[src/rtl/demux_pkg.sv]
// Shared geometry and word types for the registered 1-to-16 demultiplexer.
package demux_pkg;
  localparam int WIDTH_DEF = 32;
  localparam int DEPTH_DEF = 16;
  localparam int SEL_W_DEF = 4;
  localparam int CNT_W_DEF = 16;

  typedef logic [WIDTH_DEF-1:0] data_t;
  typedef logic [SEL_W_DEF-1:0] sel_t;
  typedef logic [CNT_W_DEF-1:0] cnt_t;
endpackage

[src/rtl/demux_1x16_reg_if.sv]
// Input handshake plus per-channel output bus of the demultiplexer.
interface demux_1x16_reg_if #(
    parameter int WIDTH             = demux_pkg::WIDTH_DEF,
    parameter int DEPTH             = demux_pkg::DEPTH_DEF,
    parameter int SELECT_LINE_DEPTH = demux_pkg::SEL_W_DEF,
    parameter int CNT_WIDTH         = demux_pkg::CNT_W_DEF
);
    logic [WIDTH-1:0]             din;
    logic [SELECT_LINE_DEPTH-1:0] sel;
    logic                         bcast;
    logic                         in_valid;
    logic                         in_ready;
    logic [WIDTH-1:0]             dout [DEPTH];
    logic [DEPTH-1:0]             out_valid;
    logic [DEPTH-1:0]             out_ready;
    logic [CNT_WIDTH-1:0]         load_cnt [DEPTH];

    modport master (
        output din, sel, bcast, in_valid, out_ready,
        input  in_ready, dout, out_valid, load_cnt
    );

    modport slave (
        input  din, sel, bcast, in_valid, out_ready,
        output in_ready, dout, out_valid, load_cnt
    );
endinterface

[src/rtl/demux_out_slot.sv]
// One output channel: single-entry holding register, valid flag and load counter.
module demux_out_slot
    import demux_pkg::*;
#(
    parameter int WIDTH     = WIDTH_DEF,
    parameter int CNT_WIDTH = CNT_W_DEF
) (
    input  logic                 clk,
    input  logic                 rst,
    input  logic                 load,
    input  logic [WIDTH-1:0]     din,
    input  logic                 rdy,
    output logic [WIDTH-1:0]     dout,
    output logic                 vld,
    output logic [CNT_WIDTH-1:0] cnt,
    output logic                 free
);
    logic [WIDTH-1:0]     dout_q;
    logic                 vld_q;
    logic [CNT_WIDTH-1:0] cnt_q;

    // A draining slot can take a new word on the same edge.
    assign free = !vld_q || rdy;

    always_ff @(posedge clk or negedge rst) begin
        if (!rst) begin
            dout_q <= '0;
            vld_q  <= 1'b0;
            cnt_q  <= '0;
        end else if (load) begin
            dout_q <= din;
            vld_q  <= 1'b1;
            cnt_q  <= cnt_q + 1'b1;
        end else if (vld_q && rdy) begin
            vld_q  <= 1'b0;
        end
    end

    assign dout = dout_q;
    assign vld  = vld_q;
    assign cnt  = cnt_q;
endmodule

[src/rtl/demux_1x16_reg.sv]
// Registered 1-to-16 demux: decode, all-or-nothing broadcast and the input ready.
module demux_1x16_reg
    import demux_pkg::*;
#(
    parameter int WIDTH             = WIDTH_DEF,
    parameter int DEPTH             = DEPTH_DEF,
    parameter int SELECT_LINE_DEPTH = SEL_W_DEF,
    parameter int CNT_WIDTH         = CNT_W_DEF
) (
    input  logic                 clk,
    input  logic                 rst,
    demux_1x16_reg_if.slave      bus
);
    logic [DEPTH-1:0] free;
    logic [DEPTH-1:0] hit;
    logic [DEPTH-1:0] load;
    logic             tgt_free;
    logic             accept;

    if (DEPTH != 2**SELECT_LINE_DEPTH) begin : g_geom_chk
        $fatal(1, "demux_1x16_reg: DEPTH must equal 2**SELECT_LINE_DEPTH");
    end

    always_comb begin
        hit = '0;
        if (bus.bcast) hit = '1;
        else           hit[bus.sel] = 1'b1;
    end

    // Broadcast waits until every channel can take the word.
    assign tgt_free     = bus.bcast ? &free : free[bus.sel];
    assign bus.in_ready = rst && tgt_free;
    assign accept       = bus.in_valid && bus.in_ready;
    assign load         = hit & {DEPTH{accept}};

    for (genvar k = 0; k < DEPTH; k++) begin : g_ch
        demux_out_slot #(
            .WIDTH     (WIDTH),
            .CNT_WIDTH (CNT_WIDTH)
        ) u_slot (
            .clk  (clk),
            .rst  (rst),
            .load (load[k]),
            .din  (bus.din),
            .rdy  (bus.out_ready[k]),
            .dout (bus.dout[k]),
            .vld  (bus.out_valid[k]),
            .cnt  (bus.load_cnt[k]),
            .free (free[k])
        );
    end
endmodule

[src/flat_wrapper.sv]
// flat-port wrapper written by rule: the top's interface ports become plain ports
module demux_1x16_reg_flat import demux_pkg::*;
#(
    parameter int WIDTH             = WIDTH_DEF,
    parameter int DEPTH             = DEPTH_DEF,
    parameter int SELECT_LINE_DEPTH = SEL_W_DEF,
    parameter int CNT_WIDTH         = CNT_W_DEF
)
  (clk, rst, bus_din, bus_sel, bus_bcast, bus_in_valid, bus_out_ready, bus_in_ready, bus_dout, bus_out_valid, bus_load_cnt);
  demux_1x16_reg_if #(.WIDTH(WIDTH), .DEPTH(DEPTH), .SELECT_LINE_DEPTH(SELECT_LINE_DEPTH), .CNT_WIDTH(CNT_WIDTH)) bus_i ();
  input  logic clk;
  input  logic rst;
  input wire logic [$bits(bus_i.din)-1:0] bus_din;
  input wire logic [$bits(bus_i.sel)-1:0] bus_sel;
  input wire logic [$bits(bus_i.bcast)-1:0] bus_bcast;
  input wire logic [$bits(bus_i.in_valid)-1:0] bus_in_valid;
  input wire logic [$bits(bus_i.out_ready)-1:0] bus_out_ready;
  output wire logic [$bits(bus_i.in_ready)-1:0] bus_in_ready;
  output wire logic [$bits(bus_i.dout)-1:0] bus_dout;
  output wire logic [$bits(bus_i.out_valid)-1:0] bus_out_valid;
  output wire logic [$bits(bus_i.load_cnt)-1:0] bus_load_cnt;
  assign bus_i.din = bus_din;
  assign bus_i.sel = bus_sel;
  assign bus_i.bcast = bus_bcast;
  assign bus_i.in_valid = bus_in_valid;
  assign bus_i.out_ready = bus_out_ready;
  assign bus_in_ready = bus_i.in_ready;
  assign bus_dout = {>>{bus_i.dout}};
  assign bus_out_valid = bus_i.out_valid;
  assign bus_load_cnt = {>>{bus_i.load_cnt}};
  demux_1x16_reg #(.WIDTH(WIDTH), .DEPTH(DEPTH), .SELECT_LINE_DEPTH(SELECT_LINE_DEPTH), .CNT_WIDTH(CNT_WIDTH)) u_core (.clk(clk), .rst(rst), .bus(bus_i));
endmodule
[config.mk]
export PLATFORM = ihp-sg13g2
export DESIGN_NAME = demux_1x16_reg_flat
export DESIGN_NICKNAME = d
export VERILOG_FILES = /design/src/rtl/demux_pkg.sv /design/src/rtl/demux_1x16_reg_if.sv /design/src/rtl/demux_out_slot.sv /design/src/rtl/demux_1x16_reg.sv /design/src/flat_wrapper.sv
export SDC_FILE = /design/constraint.sdc
export NUM_CORES = 1
export LEC_CHECK = 0
export BUFFER_PORTS_ARGS = -buffer_cell sg13g2_buf_2
export CAP_MARGIN = 15
export CORE_UTILIZATION = 54
export DETAILED_ROUTE_END_ITERATION = 8
export PLACE_DENSITY = 0.84
export SYNTH_ARGS = -nofsm -noshare
export SYNTH_HDL_FRONTEND = slang
export SYNTH_SLANG_ARGS = --single-unit
[constraint.sdc]
create_clock -name clk -period 2.47 [get_ports clk]
set_clock_uncertainty 0.05 [all_clocks]
set_input_delay 0.3705 -clock clk [delete_from_list [all_inputs] [get_ports clk]]
set_output_delay 0.3705 -clock clk [all_outputs]
set_load 0.01 [all_outputs]
==> results of run 1 <==
[state kept, by name (all words and copies together) (netlist names)]
register / count
u_core.g_ch.u_slot.cnt: 256
u_core.g_ch.u_slot.dout: 512
u_core.g_ch.u_slot.vld: 16
[power by group through the flow]
| stage | clock, uW | sequential [uW] | combinational (uW) |
|---|---|---|---|
| after global placement | 0 | 23300 | 6500 |
| final | 11400 | 23400 | 6720 |
| after global routing | 11800 | 23600 | 7060 |
| after detailed placement | 0 | 23400 | 6650 |
| after CTS | 11400 | 23300 | 6690 |
| after floorplan | 0 | 23400 | 2300 |
[per-stage QoR]
step           util (%)  area, um^2
2_1_floorplan         -       59600
3_3_place_gp       61.6       67200
3_5_place_dp       61.6       67200
4_1_cts            67.0       73100
5_1_grt            67.2       73300
6_report           67.2       73300
[critical path, stage by stage]
cell and delay [ns]:
dlygate4sd3_1 0.40, buf_2 0.10, nand2b_1 0.10, nand4_1 0.12
or4_1 0.25, a21o_1 0.14, buf_1 0.15, nor4_1 0.31
buf_1 0.17, buf_1 0.18, nand4_1 0.21, xnor2_1 0.16
[cell families (layout without fill, tap and decap cells)]
logic type | count (synthesis) | after routing | share of synthesized area [%]
flip-flops | 784 | 784 | 64.5
multiplexers | 518 | 518 | 15.9
AND/OR/NAND/NOR | 447 | 447 | 7.27
buffers and inverters | 272 | 1360 | 5.42
XOR/XNOR | 256 | 256 | 6.24
AO/OA/AOI/OAI | 37 | 37 | 0.664
[final timing paths]
| path | start | endpoint | slack (ns) | depth (start not counted) |
|---|---|---|---|---|
| hold reg to reg | u_core.g_ch[9].u_slot.cnt[15] | u_core.g_ch[9].u_slot.cnt[15] | 0.23 | 1 |
| min in group asynchronous | rst | u_core.g_ch[5].u_slot.dout[11] | 0.50 | 3 |
| hold / removal | bus_din[17] | u_core.g_ch[7].u_slot.dout[17] | 0.17 | 2 |
| setup reg to reg | u_core.g_ch[0].u_slot.vld | u_core.g_ch[10].u_slot.cnt[7] | 0.21 | 10 |
| max in group asynchronous | rst | u_core.g_ch[9].u_slot.dout[21] | 0.73 | 7 |
| setup / recovery | bus_out_ready[10] | u_core.g_ch[10].u_slot.cnt[7] | -0.03 | 12 |
[final cells by class]
cell class	instances	area (um^2)	share of cell area, %
clock buffer	129	5850	7.98
inverter	13	70.8	0.0965
multi-input combinational	1258	18000	24.5
sequential	784	38400	52.4
timing repair buffer	1218	11000	15.1
[layer usage]
| metal | part of all wire (%) | global-route usage, % |
|---|---|---|
| Metal4 | 3.8 | 0.672 |
| Metal2 | 49 | 34.4 |
| Metal5 | 0.021 | 0 |
| Metal3 | 47 | 24.7 |
[synthesized netlist by cell type, types with 3 or more instances]
cell type	n	area share, %
xnor2_1	206	5.0
nand3b_1	4	0.085
and2_1	44	0.67
nor3_1	13	0.20
nand3_1	88	1.3
mux4_1	5	0.32
nor2_2	4	0.073
a21oi_1	8	0.12
o21ai_1	15	0.23
nor4_1	19	0.35
nor2_1	21	0.26
nor2b_2	4	0.085
and3_1	21	0.45
a21o_1	9	0.19
buf_1	132	1.6
dfrbpq_1	784	64
nand4_1	82	1.5
and4_1	21	0.51
buf_2	34	0.52
xor2_1	50	1.2
nor2b_1	5	0.076
buf_16	5	0.38
inv_1	13	0.12
nand2b_1	15	0.23
buf_8	43	1.7
buf_4	45	1.1
nor4_2	3	0.11
nand2_1	93	1.1
mux2_1	513	16
[what timing repair did]
item,4_1_cts,5_1_grt
hold endpoints to repair,0,17
hold buffers,0,12
gates resized for setup,0,6
setup endpoints to repair,0,2
setup buffers,0,2
==> metrics.txt, run 1 <==
Max Fclk 400 MHz; Reg clk slew, reported paths 0.03 ns; Port Buffer Count 840; largest net degree at the start of global routing 17; TritonCTS Buffers 115; worst rel slew slack 83.1%; Mapped Area 59600 um^2; Min Clock Period, post-route 2.50 ns; Post-Place Cells 3259; most common cell after layout, fill and taps aside buf_2; vias in the first global route 23.6k; Num Clock Sinks 784; failing checks fanout limit, setup timing; Critical Path AT 2.67 ns; Fin. Hold Viols 0; Die ar. 135000 um^2; Metal4 wire length 6120 um; Cell Count, Final, Fillers Out 3402; die width 367 um; final WL 159000 um; IO Count 841; Ant. Diodes 0; CP Capture Type flip-flop; post-synthesis sequential area ratio 64.5%; Initial Util 54.6%; DRC 0; Worst EP required 2.65 ns; core footprint 109000 um^2; Clock power frac 27.4%; wl on Metal2 78500 um; drt initial violations 1561; total grt overflow 0; TAP cells 0; WHS 0.171 ns; wire per inst 46.8 um; Routability Congestion 0.640; first-pass GRT wire length 219000 um; Layout Area Growth over Synthesis 23.1%; die height 367 um; total number of vias 23.1k; detailed placer's ending HPWL 126000 um; CTS tree done; Post-Syn Instances 2314; Leak Pwr 2.93 uW; Crit Path Class in -> reg; number of H-tree levels 4; setup ws final -0.0281 ns; Worst Path Max Fanout 8; Filler Cell Count 4354; Int Power 32500 uW; MaxCap Viol Count 0; synthesized area per cell 25.7 um^2; Nets 3446; final setup fails 1; synthesis-stage register bit count 784; worst-margin pin slew 0.424 ns; max-fanout violation count 1; Synth Net Count 2370; site row count 87; initial antenna violation count 2; gr usage total 14.7%; status finished with violations; Routed Antenna Nets 0; total power 41500 uW; crit path launch type input pin; clock root buffer master buf_16; share of cells above drive strength 1 31.7%; Final period util 101%; final slew viol count 0; most frequent cells in the layout 893 x buf_2, 784 x dfrbpq_1, 513 x mux2_1; Detail Route Metal3 WL 74700 um; Yosys warning count 1; top_reg_cell synth dfrbpq_1; total iterations of the first detailed-routing run 5; Clock Latency Late Sink 0.38 ns; Seq pwr share 56.4%; unique cell type count in the Yosys netlist 39; switching share of power 21.6%; Max VDD drop 7.45 mV; pwr dens 566 nW/um^2; Place WS 0.0134 ns; Vias/cell 6.80; Net Sw Power 8950 uW; Hold Path Class in -> reg; Combinational Power Share 16.2%; CTS Buffer Depth 3; TNS Setup -0.0281 ns
No activity file was read; power rests on OpenSTA's default activity.
==> inputs of run 2 (changes only) <==
PLACE_DENSITY = default   (was 0.84)
PLACE_DENSITY_LB_ADDON = 0.08   (was default)
TNS_END_PERCENT = 1   (was default)
==> run 2 against run 1 <==
Wire length down 6.4%. Sequential share of layout area grew 0.14 points. Setup slack improved by 0.12 ns. Maximum frequency up 5.2%. Clock power about the same. Sequential power barely moved. Cell area down 0.26%. Core utilization fell by 0.18 points. Via count shrank 6.9%. Total power is 0.65% lower. Highest routed layer unchanged. Combinational power fell by 2%. Count of clock-buffer cells in the layout stayed put. Largest cell class unchanged. The run ends with fanout limit unresolved.
==> metrics.txt, run 2 (synthesized netlist as in run 1, its figures left out) <==
status finished with violations; clock root buffer master buf_16; drt initial violations 1121 (-28%); Layout Area Growth over Synthesis 22.7%; core footprint 109000 um^2 (unchanged); initial antenna violation count 0 (-2); worst rel slew slack 71.6% (-12 points); Routed Antenna Nets 0 (unchanged); vias in the first global route 23.2k (-1.7%); number of H-tree levels 4 (unchanged); Fin. Hold Viols 0 (unchanged); # hold bufs at CTS 0 (unchanged); Vias/cell 6.36 (-6.5%); CP Capture Type flip-flop; grt peak-use layer Metal2; total power 41200 uW (-0.65%); total number of vias 21.5k (-6.9%); DRC 0 (unchanged); site row count 87 (unchanged); final WL 149000 um (-6.4%); setup ws final 0.0951 ns (+0.123 ns); largest net degree at the start of global routing 17 (unchanged); total grt overflow 0 (unchanged); die height 367 um (unchanged); area of the multi-input gates 18000 um^2 (unchanged); Routability Congestion 0.641 (+0.16%); gr usage total 13.8% (-0.88 points); CTS Buffer Depth 3 (unchanged); detailed placer's ending HPWL 121000 um (-4.6%); TritonCTS Buffers 115 (unchanged); Crit Path Class reg -> reg; MaxCap Viol Count 0 (unchanged); IO Count 841 (unchanged); pwr dens 564 nW/um^2 (-0.39%); wl on Metal2 74100 um (-5.6%); Clock Latency Late Sink 0.37 ns (about the same); Max Fclk 421 MHz (+5.2%); wire per inst 44.1 um (-5.9%); TAP cells 0 (unchanged); Place WS -0.130 ns (-0.143 ns); Worst EP required 2.67 ns (+0.02 ns); CTS tree done; max reg flops 512 (unchanged); Post-CTS Setup Bufs 0 (unchanged); Nets 3429 (-0.49%); Hold Path Class in -> reg; die width 367 um (unchanged); crit path launch type flip-flop; Num Clock Sinks 784 (unchanged); total iterations of the first detailed-routing run 5 (unchanged); Critical Path AT 2.57 ns (-0.10 ns); share of cells above drive strength 1 31.9% (+0.25 points); placed instance area 67300 um^2 (about the same); worst-margin pin slew 0.713 ns (+0.289 ns); Metal3 global-route usage 23.6% (-1.1 points); Initial Util 54.6% (unchanged); Port Buffer Count 840 (unchanged); Metal2 Usage GRT 31.6% (-2.8 points); post-route cell area 73100 um^2 (-0.26%); Detail Route Metal3 WL 70900 um (-5.2%); Metal4 wire length 3960 um (-35%); failing checks fanout limit; first-pass GRT wire length 206000 um (-6.0%); Leak Pwr 2.87 uW (-2.0%); Final period util 96.2% (-5.0 points); max-fanout violation count 1 (unchanged); Die ar. 135000 um^2 (unchanged); Ant. Diodes 0 (unchanged); Worst Path Max Fanout 8 (unchanged); Min Clock Period, post-route 2.37 ns (-0.123 ns); Reg clk slew, reported paths 0.03 ns (about the same); Filler Cell Count 4750 (+9.1%); most frequent cells in the layout 889 x buf_2, 784 x dfrbpq_1, 513 x mux2_1; GR Layer Usage Metal4 0.741% (+0.069 points); Max VDD drop 4.97 mV (-33%); sequential cell area 38400 um^2 (unchanged); final setup fails 0 (-1); final slew viol count 0 (unchanged); most common cell after layout, fill and taps aside buf_2
[run 2: routing by layer]
metal	share of wire [%]	up-vias
Metal5	0.24	-
Metal2	50	10500
Metal3	47	361
Metal4	2.7	12
Metal1	-	10600
[run 2: where the power goes]
part	switching [uW]	total (uW)	internal (uW)
clock	3780	11300	7570
combinational	3200	6570	3370
sequential	1710	23300	21600
[run 2: path summary, 6_finish.rpt]
kind,start,endpoint,slack [ns],depth (start not counted)
max reg2reg,u_core.g_ch[2].u_slot.vld,u_core.g_ch[2].u_slot.cnt[9],0.1,11
min,bus_din[27],u_core.g_ch[4].u_slot.dout[27],0.17,2
max in group asynchronous,rst,u_core.g_ch[12].u_slot.cnt[14],0.61,7
max,u_core.g_ch[2].u_slot.vld,u_core.g_ch[2].u_slot.cnt[9],0.1,11
min reg2reg,u_core.g_ch[6].u_slot.cnt[15],u_core.g_ch[6].u_slot.cnt[15],0.22,1
min in group asynchronous,rst,u_core.g_ch[15].u_slot.dout[1],0.39,2
[run 2: worst max-delay path, stage by stage (launching register included)]
cell      delay, ns
dfrbpq_1       0.22
nand2b_1       0.14
nand4_1        0.15
or4_1          0.30
a21o_1         0.16
buf_1          0.18
buf_1          0.18
nor4_1         0.33
buf_8          0.16
buf_1          0.14
nand4_1        0.15
xnor2_1        0.11
[run 2: timing repair]
action	in CTS	in global routing
setup endpoints to repair	0	3
resized for setup	0	2
hold endpoints to repair	0	0
[run 2: area by class of cell]
cell class	count	share of cell area, %
flip-flops and latches	784	52.5
multi-input cells	1258	24.6
repair buffers	1201	14.8
clock buffers	129	8.00
inverters	13	0.0968
[run 2: metrics by stage]
step	hold slack, ns	TNS, ns	cells	util, %
after floorplan	0.230	0	2314	-
final	0.171	0	3385	67.0
after global routing	0.0858	-0.00274	3385	67.0
after CTS	0.0988	0	3385	67.0
after global placement	0.216	-0.284	3256	61.7
after detailed placement	0.219	-0.984	3256	61.7
==> inputs of run 3 (changes only) <==
RECOVER_POWER = 50   (was default)
==> run 3 against run 2 <==
The run still ends with fanout limit unresolved. Sequential power about the same. Sequential cell count unchanged. Core utilization decreased by 1.3 points. Critical path depth unchanged. Count of clock-buffer cells in the layout unchanged. Via count increased by 0.40%. Die area unchanged. Wire length decreased by 0.22%.
==> metrics.txt, run 3 (synthesized netlist as in run 1, its figures left out) <==
max-fanout violation count 1 (unchanged); Fin. Hold Viols 0 (unchanged); site row count 87 (unchanged); Nets 3429 (unchanged); Port Buffer Count 840 (unchanged); Worst Path Max Fanout 8 (unchanged); die height 367 um (unchanged); most common cell after layout, fill and taps aside buf_1; final WL 149000 um (-0.22%); CTS tree done; Max VDD drop 7.40 mV (+49%); drt initial violations 1130 (+0.80%); largest net degree at the start of global routing 17 (unchanged); worst-margin pin slew 0.698 ns (-0.0151 ns); Final period util 97.2% (+1.0 points); die width 367 um (unchanged); worst rel slew slack 72.2% (+0.60 points); total grt overflow 0 (unchanged); total iterations of the first detailed-routing run 4 (-1); final setup fails 0 (unchanged); status finished with violations; Routability Congestion 0.641 (unchanged); Layout Area Growth over Synthesis 20.3%; share of cells above drive strength 1 8.69% (-23 points); Hold Path Class in -> reg; WHS 0.168 ns (-0.00266 ns); TritonCTS Buffers 115 (unchanged); Cell Count, Final, Fillers Out 3385 (unchanged); max reg flops 512 (unchanged); Critical Path AT 2.59 ns (+0.02 ns); core footprint 109000 um^2 (unchanged); gr usage total 13.8% (unchanged); MaxCap Viol Count 0 (unchanged); Crit Path Class reg -> reg; detailed placer's ending HPWL 121000 um (unchanged); DRC 0 (unchanged); Crit-path slowest cell nor4_1; wire per inst 44.0 um (-0.22%); Routed Antenna Nets 0 (unchanged); total power 40500 uW (-1.7%); Leak Pwr 2.86 uW (-0.52%); total number of vias 21.6k (+0.40%); Worst EP required 2.66 ns (about the same); Top Family by Delay on Critical Path simple AND/OR/NAND/NOR gates; Clock Latency Late Sink 0.36 ns (about the same); CTS Buffer Depth 3 (unchanged); critical path's most frequent cell buf_1; Filler Cell Count 5119 (+7.8%); Ant. Diodes 0 (unchanged); first-pass GRT wire length 206000 um (unchanged); most frequent cells in the layout 1056 x buf_1, 784 x dfrbpq_1, 513 x mux2_1; Reg clk slew, reported paths 0.03 ns (about the same); Die ar. 135000 um^2 (unchanged); Post-Place Cells 3256 (unchanged); failing checks fanout limit; CP Capture Type flip-flop; IO Count 841 (unchanged); pwr dens 565 nW/um^2 (+0.26%); Min Clock Period, post-route 2.40 ns (+0.0252 ns); Vias/cell 6.38 (+0.40%); cell-by-cell trace of the critical path nand2b_1 > nand4_1 > or4_1 > a21o_1 > buf_1 > buf_1 > nor4_1 > buf_8 > buf_1 > nand4_1 > xnor2_1; Worst Path Buf+Inv 4 (unchanged); # hold bufs at CTS 0 (unchanged); clock root buffer master buf_16; final slew viol count 0 (unchanged); Max Fclk 417 MHz (-1.1%); TAP cells 0 (unchanged); Num Clock Sinks 784 (unchanged); number of H-tree levels 4 (unchanged); vias in the first global route 23.2k (unchanged); initial antenna violation count 0 (unchanged); Initial Util 54.6% (unchanged); max incr delay on CP 0.33 ns (about the same); crit path launch type flip-flop
## run 3: worst register-to-register path, stage delays in order (launching register included)
cell      delay, ns
dfrbpq_1       0.22
nand2b_1       0.14
nand4_1        0.15
or4_1          0.30
a21o_1         0.16
buf_1          0.18
buf_1          0.18
nor4_1         0.33
buf_8          0.17
buf_1          0.14
nand4_1        0.16
xnor2_1        0.11
## run 3: cell type report
cell class,instances,area [um^2],share of cell area (%)
clock buffer,129,5850,8.16
inverter,13,70.8,0.0987
multi-input combinational,1258,18000,25.0
sequential,784,38400,53.6
timing repair buffer,1201,9420,13.1
## run 3: per-stage QoR
step | utilization (%) | cell area, um^2 | worst slack (ns) | setup TNS (ns)
detailed placement | 61.7 | 67300 | -0.130 | -0.984
CTS | 67.0 | 73100 | 0.0478 | 0
global route | 65.7 | 71700 | -0.000407 | -0.000407
global placement | 61.7 | 67300 | -0.0658 | -0.284
finish | 65.7 | 71700 | 0.0698 | 0
floorplan | - | 59600 | 0.626 | 0
## run 3: worst paths after layout
check,start,endpoint,slack (ns),cells after the start
max,u_core.g_ch[2].u_slot.vld,u_core.g_ch[2].u_slot.cnt[9],0.07,11
min,bus_din[11],u_core.g_ch[1].u_slot.dout[11],0.17,2
max reg2reg,u_core.g_ch[2].u_slot.vld,u_core.g_ch[2].u_slot.cnt[9],0.07,11
min reg2reg,u_core.g_ch[4].u_slot.cnt[15],u_core.g_ch[4].u_slot.cnt[15],0.22,1
max in group asynchronous,rst,u_core.g_ch[12].u_slot.cnt[14],0.49,7
min in group asynchronous,rst,u_core.g_ch[15].u_slot.dout[1],0.51,2
## run 3: power breakdown
part / internal, uW / switching, uW
combinational: 2720 / 3200
sequential: 21600 / 1670
clock: 7570 / 3770
## run 3: what timing repair did
action / 4_1_cts / 5_1_grt
setup buffers: 0 / 0
endpoints found under the setup margin: 0 / 3
resized for setup: 0 / 2
## run 3: layer usage
layer	routed length [um]	track usage (%)	vias to the layer above
Metal5	350	0.120	-
Metal4	3580	0.741	12
Metal1	-	-	10600
Metal3	71300	23.6	345
Metal2	73700	31.6	10600
